## config.mk

```make
export PLATFORM = ihp-sg13g2
export DESIGN_NAME = mcs4_clk_rst_seq
export DESIGN_NICKNAME = d
export VERILOG_FILES = /design/src/rtl/mcs4_clk_rst_seq.sv
export SDC_FILE = /design/constraint.sdc
export NUM_CORES = 1
export LEC_CHECK = 0
export ABC_CLOCK_PERIOD_IN_PS = 1500
export BUFFER_PORTS_ARGS = -buffer_cell sg13g2_buf_2
export CAP_MARGIN = 20
export CORE_AREA = 20 20 83 86
export DETAILED_ROUTE_END_ITERATION = 10
export DIE_AREA = 0 0 103 106
export PLACE_DENSITY = 0.46
export SYNTH_ARGS = -nofsm -noshare
export SYNTH_HDL_FRONTEND = slang
export SYNTH_SLANG_ARGS = --single-unit
```

## constraint.sdc

```tcl
create_clock -name sysclk -period 1.5 [get_ports sysclk]
set_input_delay 0.225 -clock sysclk [delete_from_list [all_inputs] [get_ports sysclk]]
set_output_delay 0.225 -clock sysclk [all_outputs]
set_load 0.01 [all_outputs]
```

## src/rtl/mcs4_clk_rst_seq.sv

```systemverilog
// mcs4_clk_rst_seq: two-phase clock enables, 8-subcycle machine-cycle sequencer and core reset stretcher.
// Defining MCS4_CLK_HALT_EN adds a debug halt that freezes the clocks after X3.
module mcs4_clk_rst_seq #(
    parameter int PHASE_DIV = 2,
    parameter int CLR_HOLD  = 16
) (
    input  logic       sysclk,
    input  logic       poc_pad,
    input  logic       clear_pad,
    input  logic       halt_req,
    output logic       phi1,
    output logic       phi2,
    output logic [2:0] cycle_state,
    output logic       cycle_start,
    output logic       sync_out,
    output logic       core_reset,
    output logic       halted
);
    localparam int DW = PHASE_DIV > 1 ? $clog2(PHASE_DIV) : 1;
    localparam int HW = $clog2(CLR_HOLD);
    localparam logic [DW-1:0] DIV_MAX  = DW'(PHASE_DIV - 1);
    localparam logic [HW-1:0] HOLD_MAX = HW'(CLR_HOLD - 1);

    typedef enum logic [1:0] {HOLD, RUN, HALT} state_t;

    state_t        state_q, state_d;
    logic [DW-1:0] div_q, div_d;
    logic [1:0]    slot_q, slot_d;
    logic [2:0]    cyc_q, cyc_d;
    logic [HW-1:0] hold_q, hold_d;
    logic          clr_m_q, clr_s_q;
    logic          div_wrap, boundary, freeze;

    assign div_wrap = div_q == DIV_MAX;
    assign boundary = slot_q == 2'd3 && div_wrap;

`ifdef MCS4_CLK_HALT_EN
    // Phase counters stop on the X3-ending boundary and stay there while halted.
    assign freeze = halt_req && !clr_s_q &&
                    ((state_q == RUN && boundary && cyc_q == 3'd7) || state_q == HALT);
    assign halted = state_q == HALT;
`else
    assign freeze = 1'b0;
    assign halted = 1'b0;
`endif

    assign div_d  = freeze ? div_q : (div_wrap ? '0 : div_q + 1'b1);
    assign slot_d = (freeze || !div_wrap) ? slot_q : slot_q + 2'd1;

    always_comb begin
        state_d = state_q;
        cyc_d   = cyc_q;
        hold_d  = hold_q;
        case (state_q)
            HOLD: begin
                cyc_d  = 3'd7;
                hold_d = clr_s_q ? '0 : (hold_q == HOLD_MAX ? hold_q : hold_q + 1'b1);
                if (hold_q == HOLD_MAX && boundary && !clr_s_q) begin
                    state_d = RUN;
                    cyc_d   = 3'd0;
                end
            end
            RUN: begin
                if (clr_s_q) begin
                    state_d = HOLD;
                    hold_d  = '0;
                    cyc_d   = 3'd7;
                end else if (freeze) begin
                    state_d = HALT;
                end else if (boundary) begin
                    cyc_d = cyc_q + 3'd1;
                end
            end
            HALT: begin
                if (clr_s_q) begin
                    state_d = HOLD;
                    hold_d  = '0;
                    cyc_d   = 3'd7;
                end else if (!halt_req) begin
                    state_d = RUN;
                    cyc_d   = 3'd0;
                end
            end
            default: state_d = HOLD;
        endcase
    end

    always_ff @(posedge sysclk) begin
        if (poc_pad) begin
            state_q <= HOLD;
            div_q   <= DIV_MAX;
            slot_q  <= 2'd3;
            cyc_q   <= 3'd7;
            hold_q  <= '0;
            clr_m_q <= 1'b0;
            clr_s_q <= 1'b0;
        end else begin
            state_q <= state_d;
            div_q   <= div_d;
            slot_q  <= slot_d;
            cyc_q   <= cyc_d;
            hold_q  <= hold_d;
            clr_m_q <= clear_pad;
            clr_s_q <= clr_m_q;
        end
    end

    assign phi1        = state_q != HALT && slot_q == 2'd0;
    assign phi2        = state_q != HALT && slot_q == 2'd2;
    assign cycle_state = cyc_q;
    assign cycle_start = state_q == RUN && cyc_q == 3'd0 && slot_q == 2'd0 && div_q == '0;
    assign sync_out    = state_q == RUN && cyc_q == 3'd7;
    assign core_reset  = state_q == HOLD;
endmodule

```

==> results.py, run 1 <==
metrics = {
    "outcome": {
        "outcome": "finished, final reports clean",
    },
    "die": {
        "die-width_um": 103,
        "num_io_pins": 13,
        "num_rows": 16,
        "n_tap_cell": 0,
        "dieArea_um2": 10900,
        "initial_core_util": 0.298,
        "chipHeight_um": 106,
        "coreArea_um2": 3770,
    },
    "placed_design": {
        "detailed_place.area_um2": 1300,
        "hpwl_um": 1340,
        "place_congestion": 0.489,
        "dp_slack_ns": 0.581,
        "io_buffers": 10,
    },
    "yosys": {
        "yosysWarnings": 1,
        "synth-xor-area-share": 0.0516,
        "postSynthCellCount": 65,
        "synth.area.top_cells": "dfrbpq_1 57%, a21oi_1 5.6%, nor2b_1 4.0%",
        "seq_area_frac_synth": 0.566,
        "synth.area.mux_share": 0,
        "synth_area_um2": 1120,
        "yosysMostFrequentCell": "dfrbpq_1",
        "synthTopCellsByCount": "13 x dfrbpq_1, 7 x a21oi_1, 6 x nand2_1",
        "ys.flop_type": "dfrbpq_1",
        "yosys_register_bits": 13,
        "synth-simple-area-share": 0.258,
        "yosysTopAreaCell": "dfrbpq_1",
        "netlist.area_leader.share": 0.566,
        "avgSynthCellArea_um2": 17.3,
        "synth_comb_area_leader": "simple AND/OR/NAND/NOR gates",
        "synth_compound_area_frac": 0.0806,
        "synth_cell_types": 23,
    },
    "grt": {
        "grt_max_degree": 9,
        "antenna_found_initial": 0,
        "grt_first_pass_wirelength_um": 2920,
        "gr-total-overflow": 0,
        "grt_pass1_vias": 483,
        "grt_usage": 0.0257,
    },
    "detailed_routing": {
        "drt_iter0_markers": 6,
        "drt_first_pass_iters": 4,
        "vias": 462,
        "routedWlPerCell_um": 19.4,
        "final_antenna_net_count": 0,
        "vias_per_cell": 5.13,
        "drc_errors": 0,
        "routed_wl_um": 1750,
    },
    "power": {
        "power.density_nw_per_um2": 483,
        "p_sw_uw": 111,
        "peakVddDrop_v": 0.00250,
        "clockPowerShare": 0.182,
        "intPower_uw": 530,
        "p_leak_uw": 0.154,
        "swShare": 0.173,
        "power.share.sequential": 0.745,
        "combPwrFrac": 0.073,
    },
    "hold_path": {
        "hold_path_class": "in2reg",
    },
    "worst_setup_path": {
        "path_cells": "or4_1 > nor4_1 > buf_2",
        "worstPathRequired_ns": 1.27,
        "critical_path.startpoint_type": "flop",
        "critical_path.endpoint_type": "output pin",
        "critPathKind": "reg2out",
        "cp_slowest_cell": "dfrbpq_1",
        "crit_fanout": 8,
        "arrival_ns": 0.93,
        "cpPeakStageDelay_ns": 0.26,
    },
    "cells_and_area": {
        "finalInstanceArea_um2": 1330,
        "layout-drive-gt1-share": 0.189,
        "diodes": 0,
        "nFillCells": 260,
        "syn_to_final_growth_pct": 18.1,
        "fin_nets": 95,
    },
    "sta": {
        "setup_ws_ns": 0.350,
        "rsz0062_at_grt": "false",
        "timing.final.crit_period_ns": 1.15,
        "drv_fanout": 0,
        "final_max_slew_viol_count": 0,
        "fin_setup_tns_ns": 0,
        "slew-limit-headroom": 0.933,
        "setup_violations": 0,
        "worst_pin_slew_ns": 0.168,
        "post-route-period-util": 0.767,
        "hold_slack_ns": 0.185,
        "fmax_ghz": 0.869,
        "fin_worst_skew_ns": 0.00473,
        "hold_violations": 0,
    },
    "cts": {
        "ctsResizeCount": 0,
        "post-cts-setup-buffers": 0,
        "clockRootBuffer": "buf_2",
        "cts_sinks": 13,
        "holdBufCountCts": 0,
        "clk_latency_ns": 0.18,
        "cts.path.max_buffers": 2,
        "clk_pin_slew_worst_paths_ns": 0.08,
        "cts_made_buffers": 3,
        "cts_tree": "done",
        "htree_levels": 1,
    },
    "run": {
        "cap_violations": 0,
    },
}
power groups by stage:
stage	clock network, µW	registers [µW]	logic [µW]
final	116	478	47.0
after global routing	139	478	54.2
after CTS	123	477	47.6
after detailed placement	0	487	47.3
after global placement	0	488	46.7
after floorplan	0	484	37.1
routing by layer:
layer   wire, µm  track usage  vias to the layer above
Metal1         -            -                      262
Metal2       883       0.0648                      196
Metal3       847       0.0415                        4
Metal4        18            0                        0
Metal5         0            0                        -
area by class of cell:
class	instances	area [µm²]	share of cell area
Sequential cell	13	637	0.480
Multi-Input combinational cell	44	439	0.331
Tie cell	14	102	0.0765
Timing Repair Buffer	10	90.7	0.0683
Clock buffer	3	27.2	0.0205
Inverter	5	27.2	0.0205
Clock inverter	1	5.44	0.00410
logic make-up after synthesis:
kind of cell,after synthesis
flops,13
simple gates,30
buf+inv,6
xor+xnor,4
compound gates,10
other cells,2
sequential cells by signal, indices dropped and copies added (netlist names):
signal,flops
state_q,1
slot_q,2
clr_s_q,1
clr_m_q,1
hold_q,4
div_q,1
cycle_state,3
path summary, 6_finish.rpt:
| kind | to | depth (start not counted) | startpoint | slack [ns] |
|---|---|---|---|---|
| worst max register to register | cycle_state[2] | 4 | slot_q[0] | 0.61 |
| worst min register to register | clr_s_q | 1 | clr_m_q | 0.28 |
| worst min-delay path | clr_m_q | 2 | clear_pad | 0.19 |
| worst max-delay path | cycle_start | 3 | slot_q[1] | 0.35 |
per-stage QoR:
step / power, µW / utilization / std cells
floorplan: 521 / - / 77
global placement: 534 / 0.343 / 86
detailed placement: 535 / 0.343 / 86
CTS: 648 / 0.352 / 90
global route: 671 / 0.352 / 90
finish: 641 / 0.352 / 90
worst max-delay path: cells and delay by family (launching register included):
kind | cells | cell delay (ns)
flops | 1 | 0.26
simple gates | 2 | 0.35
buf+inv | 1 | 0.13
layout by cell type, fill, tap and decap left out:
| cell type | count |
|---|---|
| buf_2 | 13 |
| nand2_1 | 6 |
| nand3_1 | 2 |
| inv_1 | 6 |
| nor2_1 | 5 |
| nand4_1 | 1 |
| o21ai_1 | 3 |
| and2_1 | 1 |
| tiehi | 13 |
| nand2b_1 | 1 |
| nor2b_1 | 5 |
| tielo | 1 |
| nand3b_1 | 1 |
| and4_2 | 1 |
| nor4_2 | 1 |
| or4_1 | 1 |
| and2_2 | 2 |
| xor2_1 | 3 |
| xnor2_1 | 1 |
| nor3_1 | 1 |
| nor4_1 | 2 |
| dfrbpq_1 | 13 |
| a21oi_1 | 7 |
Power figures use the tool's default switching activity.
==> run 2, diff against run 1 <==
ABC_CLOCK_PERIOD_IN_PS = 1210   (was 1500)
clock period = 1.21 ns   (was 1.5 ns; I/O delays follow)
==> run 2 against run 1 <==
  * Via count unchanged
  * Combinational power increased by 24%
  * Core utilization unchanged
  * Total power increased by 24%
  * Sequential power increased by 24%
  * Clock power increased by 24%
  * Critical path depth unchanged
  * Register-to-register slack got worse by 0.29 ns
  * Critical endpoint unchanged
  * Largest cell class unchanged
==> results.py, run 2 (synthesized netlist as in run 1, its figures left out) <==
metrics = {
    "sta": {
        "rsz0062_at_grt": "false",
        "post-route-period-util": 0.891,
        "setup_violations": 0,
        "fin_worst_skew_ns": 0.00145,
        "final_max_slew_viol_count": 0,
        "worst_pin_slew_ns": 0.188,
        "drv_fanout": 0,
        "hold_violations": 0,
        "timing.final.crit_period_ns": 1.08,
        "setup_ws_ns": 0.132,
        "fmax_ghz": 0.928,
        "slew-limit-headroom": 0.925,
        "fin_setup_tns_ns": 0,
    },
    "grt": {
        "gr-total-overflow": 0,
        "grt_usage": 0.0257,
        "grt_max_degree": 9,
        "grt_first_pass_wirelength_um": 2970,
        "grt_pass1_vias": 523,
        "antenna_found_initial": 0,
    },
    "cts": {
        "ctsResizeCount": 0,
        "cts_made_buffers": 3,
        "holdBufCountCts": 0,
        "clk_pin_slew_worst_paths_ns": 0.08,
        "htree_levels": 1,
        "cts_sinks": 13,
        "cts_tree": "done",
        "cts.path.max_buffers": 2,
        "clockRootBuffer": "buf_2",
        "clk_latency_ns": 0.17,
        "post-cts-setup-buffers": 0,
    },
    "cells_and_area": {
        "fin_nets": 95,
        "layout-drive-gt1-share": 0.189,
        "nFillCells": 260,
        "largest_register_ffs": 4,
        "seqCellArea_um2": 637,
        "finalInstanceArea_um2": 1330,
        "largest-register": "hold_q",
        "final_cell_mix": "13 x buf_2, 13 x dfrbpq_1, 13 x tiehi",
        "diodes": 0,
        "syn_to_final_growth_pct": 18.1,
        "multi_input_area_um2": 439,
    },
    "die": {
        "num_io_pins": 13,
        "num_rows": 16,
        "n_tap_cell": 0,
        "die-width_um": 103,
        "dieArea_um2": 10900,
        "coreArea_um2": 3770,
        "chipHeight_um": 106,
        "initial_core_util": 0.298,
    },
    "detailed_routing": {
        "routed_wl_um": 1750,
        "drt_iter0_markers": 11,
        "vias_per_cell": 5.13,
        "final_antenna_net_count": 0,
        "drt_first_pass_iters": 4,
        "drc_errors": 0,
        "vias": 462,
        "routedWlPerCell_um": 19.4,
    },
    "run": {
        "cap_violations": 0,
    },
    "power": {
        "p_leak_uw": 0.154,
        "peakVddDrop_v": 0.00212,
        "power.density_nw_per_um2": 598,
        "fin_total_pwr_uw": 794,
    },
    "worst_setup_path": {
        "critical_path.endpoint_type": "output pin",
        "critPathKind": "reg2out",
        "critical_path.startpoint_type": "flop",
        "arrival_ns": 0.90,
        "crit_fanout": 8,
        "worstPathRequired_ns": 1.03,
    },
    "placed_design": {
        "detailed_place.area_um2": 1300,
        "place_congestion": 0.490,
        "dp_slack_ns": 0.327,
        "io_buffers": 10,
        "hpwl_um": 1340,
    },
    "outcome": {
        "outcome": "finished, final reports clean",
    },
    "hold_path": {
        "hold_path_class": "in2reg",
    },
}
run 2: report_power, final:
group | internal, µW | total, µW | switching [µW]
registers | 577 | 593 | 15.3
logic | 27.8 | 58.2 | 30.3
clock network | 52.5 | 144 | 91.1
total | 658 | 794 | 137
run 2: critical path, stage by stage (launching register included):
cell,delay [ns]
dfrbpq_1,0.26
or4_1,0.22
nor4_1,0.11
buf_2,0.13
run 2: worst paths after layout:
check	depth (start not counted)	end	from	slack [ns]
max reg2reg	4	cycle_state[0]	state_q[0]	0.32
min	2	clr_m_q	clear_pad	0.15
max	3	cycle_start	slot_q[1]	0.13
min reg2reg	1	clr_s_q	clr_m_q	0.27
run 2: metal layers:
layer / global-route usage / wire length (µm)
Metal3: 0.0431 / 841
Metal5: 0 / 0
Metal2: 0.0625 / 873
Metal4: 0 / 31
run 2: layout make-up:
cell class,instances,share of cell area
timing repair buffer,10,0.0683
clock buffer,3,0.0205
sequential,13,0.480
clock inverter,1,0.00410
multi-input combinational,44,0.331
tie,14,0.0765
inverter,5,0.0205
run 2: metrics by stage:
step,hold WS [ns],util,cells
global placement,0.251,0.343,86
CTS,0.141,0.352,90
floorplan,0.234,-,77
detailed placement,0.249,0.343,86
global route,0.130,0.352,90
finish,0.150,0.352,90
==> run 3, diff against run 2 <==
REMOVE_ABC_BUFFERS = 1   (was not set)
==> run 3 against run 2 <==
  * Via count is 0.43% lower
  * Largest power group unchanged
  * Fmax hardly changed
  * Routed wire length is 2.6% lower
  * Highest routed layer unchanged
  * Core utilization stayed put
==> results.py, run 3 (synthesized netlist as in run 1, its figures left out) <==
metrics = {
    "detailed_routing": {
        "routedWlPerCell_um": 18.9,
        "drt_first_pass_iters": 2,
        "drt_iter0_markers": 13,
        "vias_per_cell": 5.11,
        "drc_errors": 0,
        "routed_wl_um": 1700,
        "vias": 460,
        "final_antenna_net_count": 0,
    },
    "cells_and_area": {
        "largest-register": "hold_q",
        "final_cell_mix": "13 x buf_2, 13 x dfrbpq_1, 13 x tiehi",
        "largest_register_ffs": 4,
        "nFillCells": 255,
        "syn_to_final_growth_pct": 18.1,
        "diodes": 0,
        "fin_util": 0.352,
        "fin_nets": 95,
        "layout-drive-gt1-share": 0.189,
    },
    "grt": {
        "grt_usage": 0.0249,
        "antenna_found_initial": 0,
        "grt_max_degree": 9,
        "grt_pass1_vias": 488,
        "grt_first_pass_wirelength_um": 2840,
        "gr-total-overflow": 0,
    },
    "run": {
        "cap_violations": 0,
    },
    "die": {
        "die-width_um": 103,
        "n_tap_cell": 0,
        "chipHeight_um": 106,
        "num_rows": 16,
        "num_io_pins": 13,
        "dieArea_um2": 10900,
        "coreArea_um2": 3770,
        "initial_core_util": 0.298,
    },
    "worst_setup_path": {
        "path_buf_inv": 1,
        "arrival_ns": 0.90,
        "critPathKind": "reg2out",
        "regToRegSetupSlack_ns": 0.32,
        "r2r-end": "cycle_state[2]",
        "cp_top_family": "simple AND/OR/NAND/NOR gates",
        "crit_fanout": 8,
        "reg2reg_depth": 4,
        "cp_slowest_cell": "dfrbpq_1",
        "path_cells": "or4_1 > nor4_1 > buf_2",
        "cpPeakStageDelay_ns": 0.26,
        "cp-endpoint": "cycle_start",
        "r2r_start": "state_q[0]",
        "critical_path.startpoint_type": "flop",
        "crit_start": "slot_q[1]",
        "critical_path.endpoint_type": "output pin",
        "path_depth": 3,
        "worstPathRequired_ns": 1.03,
    },
    "sta": {
        "hold_slack_ns": 0.145,
        "worst_pin_slew_ns": 0.169,
        "fin_worst_skew_ns": 0.00429,
        "final_max_slew_viol_count": 0,
        "timing.final.crit_period_ns": 1.08,
        "fin_setup_tns_ns": 0,
        "slew-limit-headroom": 0.932,
        "drv_fanout": 0,
        "post-route-period-util": 0.891,
        "hold_violations": 0,
        "setup_violations": 0,
        "rsz0062_at_grt": "false",
        "fmax_ghz": 0.927,
    },
    "placed_design": {
        "place_congestion": 0.479,
        "io_buffers": 10,
        "hpwl_um": 1320,
    },
    "power": {
        "p_leak_uw": 0.155,
        "power.density_nw_per_um2": 595,
        "peakVddDrop_v": 0.00307,
        "fin_total_pwr_uw": 790,
    },
    "cts": {
        "cts_tree": "done",
        "holdBufCountCts": 0,
        "cts_sinks": 13,
        "htree_levels": 1,
        "cts_made_buffers": 3,
        "ctsResizeCount": 0,
        "clockRootBuffer": "buf_2",
        "clk_latency_ns": 0.17,
        "post-cts-setup-buffers": 0,
        "clk_pin_slew_worst_paths_ns": 0.07,
        "cts.path.max_buffers": 2,
    },
    "outcome": {
        "outcome": "finished, final reports clean",
    },
    "hold_path": {
        "hold_path_class": "in2reg",
    },
}
[run 3: worst min-delay path by stage]
stage                    from  endpoint  slack [ns]  depth (start not counted)
floorplan             poc_pad   clr_m_q        0.23                          1
global placement      clr_m_q   clr_s_q        0.25                          1
detailed placement    clr_m_q   clr_s_q        0.25                          1
CTS                 clear_pad   clr_m_q        0.14                          2
global route        clear_pad   clr_m_q        0.13                          2
finish              clear_pad   clr_m_q        0.14                          2
[run 3: stage by stage]
step	instances	setup WS [ns]	cell area [µm²]
final	90	0.132	1330
after CTS	90	0.124	1330
after global placement	86	0.325	1300
after global routing	90	0.0666	1330
after detailed placement	86	0.342	1300
after floorplan	76	0.429	1200
[run 3: layer usage]
metal / up-vias / wire [µm] / track usage / part of all wire
Metal1: 263 / - / - / -
Metal2: 193 / 877 / 0.0616 / 0.52
Metal3: 4 / 807 / 0.0408 / 0.47
Metal4: 0 / 16 / 0 / 0.0094
Metal5: - / 0 / 0 / 0
[run 3: cell type report]
class | instances | area, µm² | share of cell area
Clock buffer | 3 | 27.2 | 0.0205
Timing Repair Buffer | 10 | 90.7 | 0.0683
Inverter | 5 | 27.2 | 0.0205
Clock inverter | 1 | 5.44 | 0.00410
Multi-Input combinational cell | 44 | 439 | 0.331
Sequential cell | 13 | 637 | 0.480
Tie cell | 14 | 102 | 0.0765
[run 3: where the power goes]
group	total, µW	internal, µW	switching (µW)
Clock	139	52.3	86.6
Sequential	593	578	15.2
Combinational	58.0	27.8	30.2
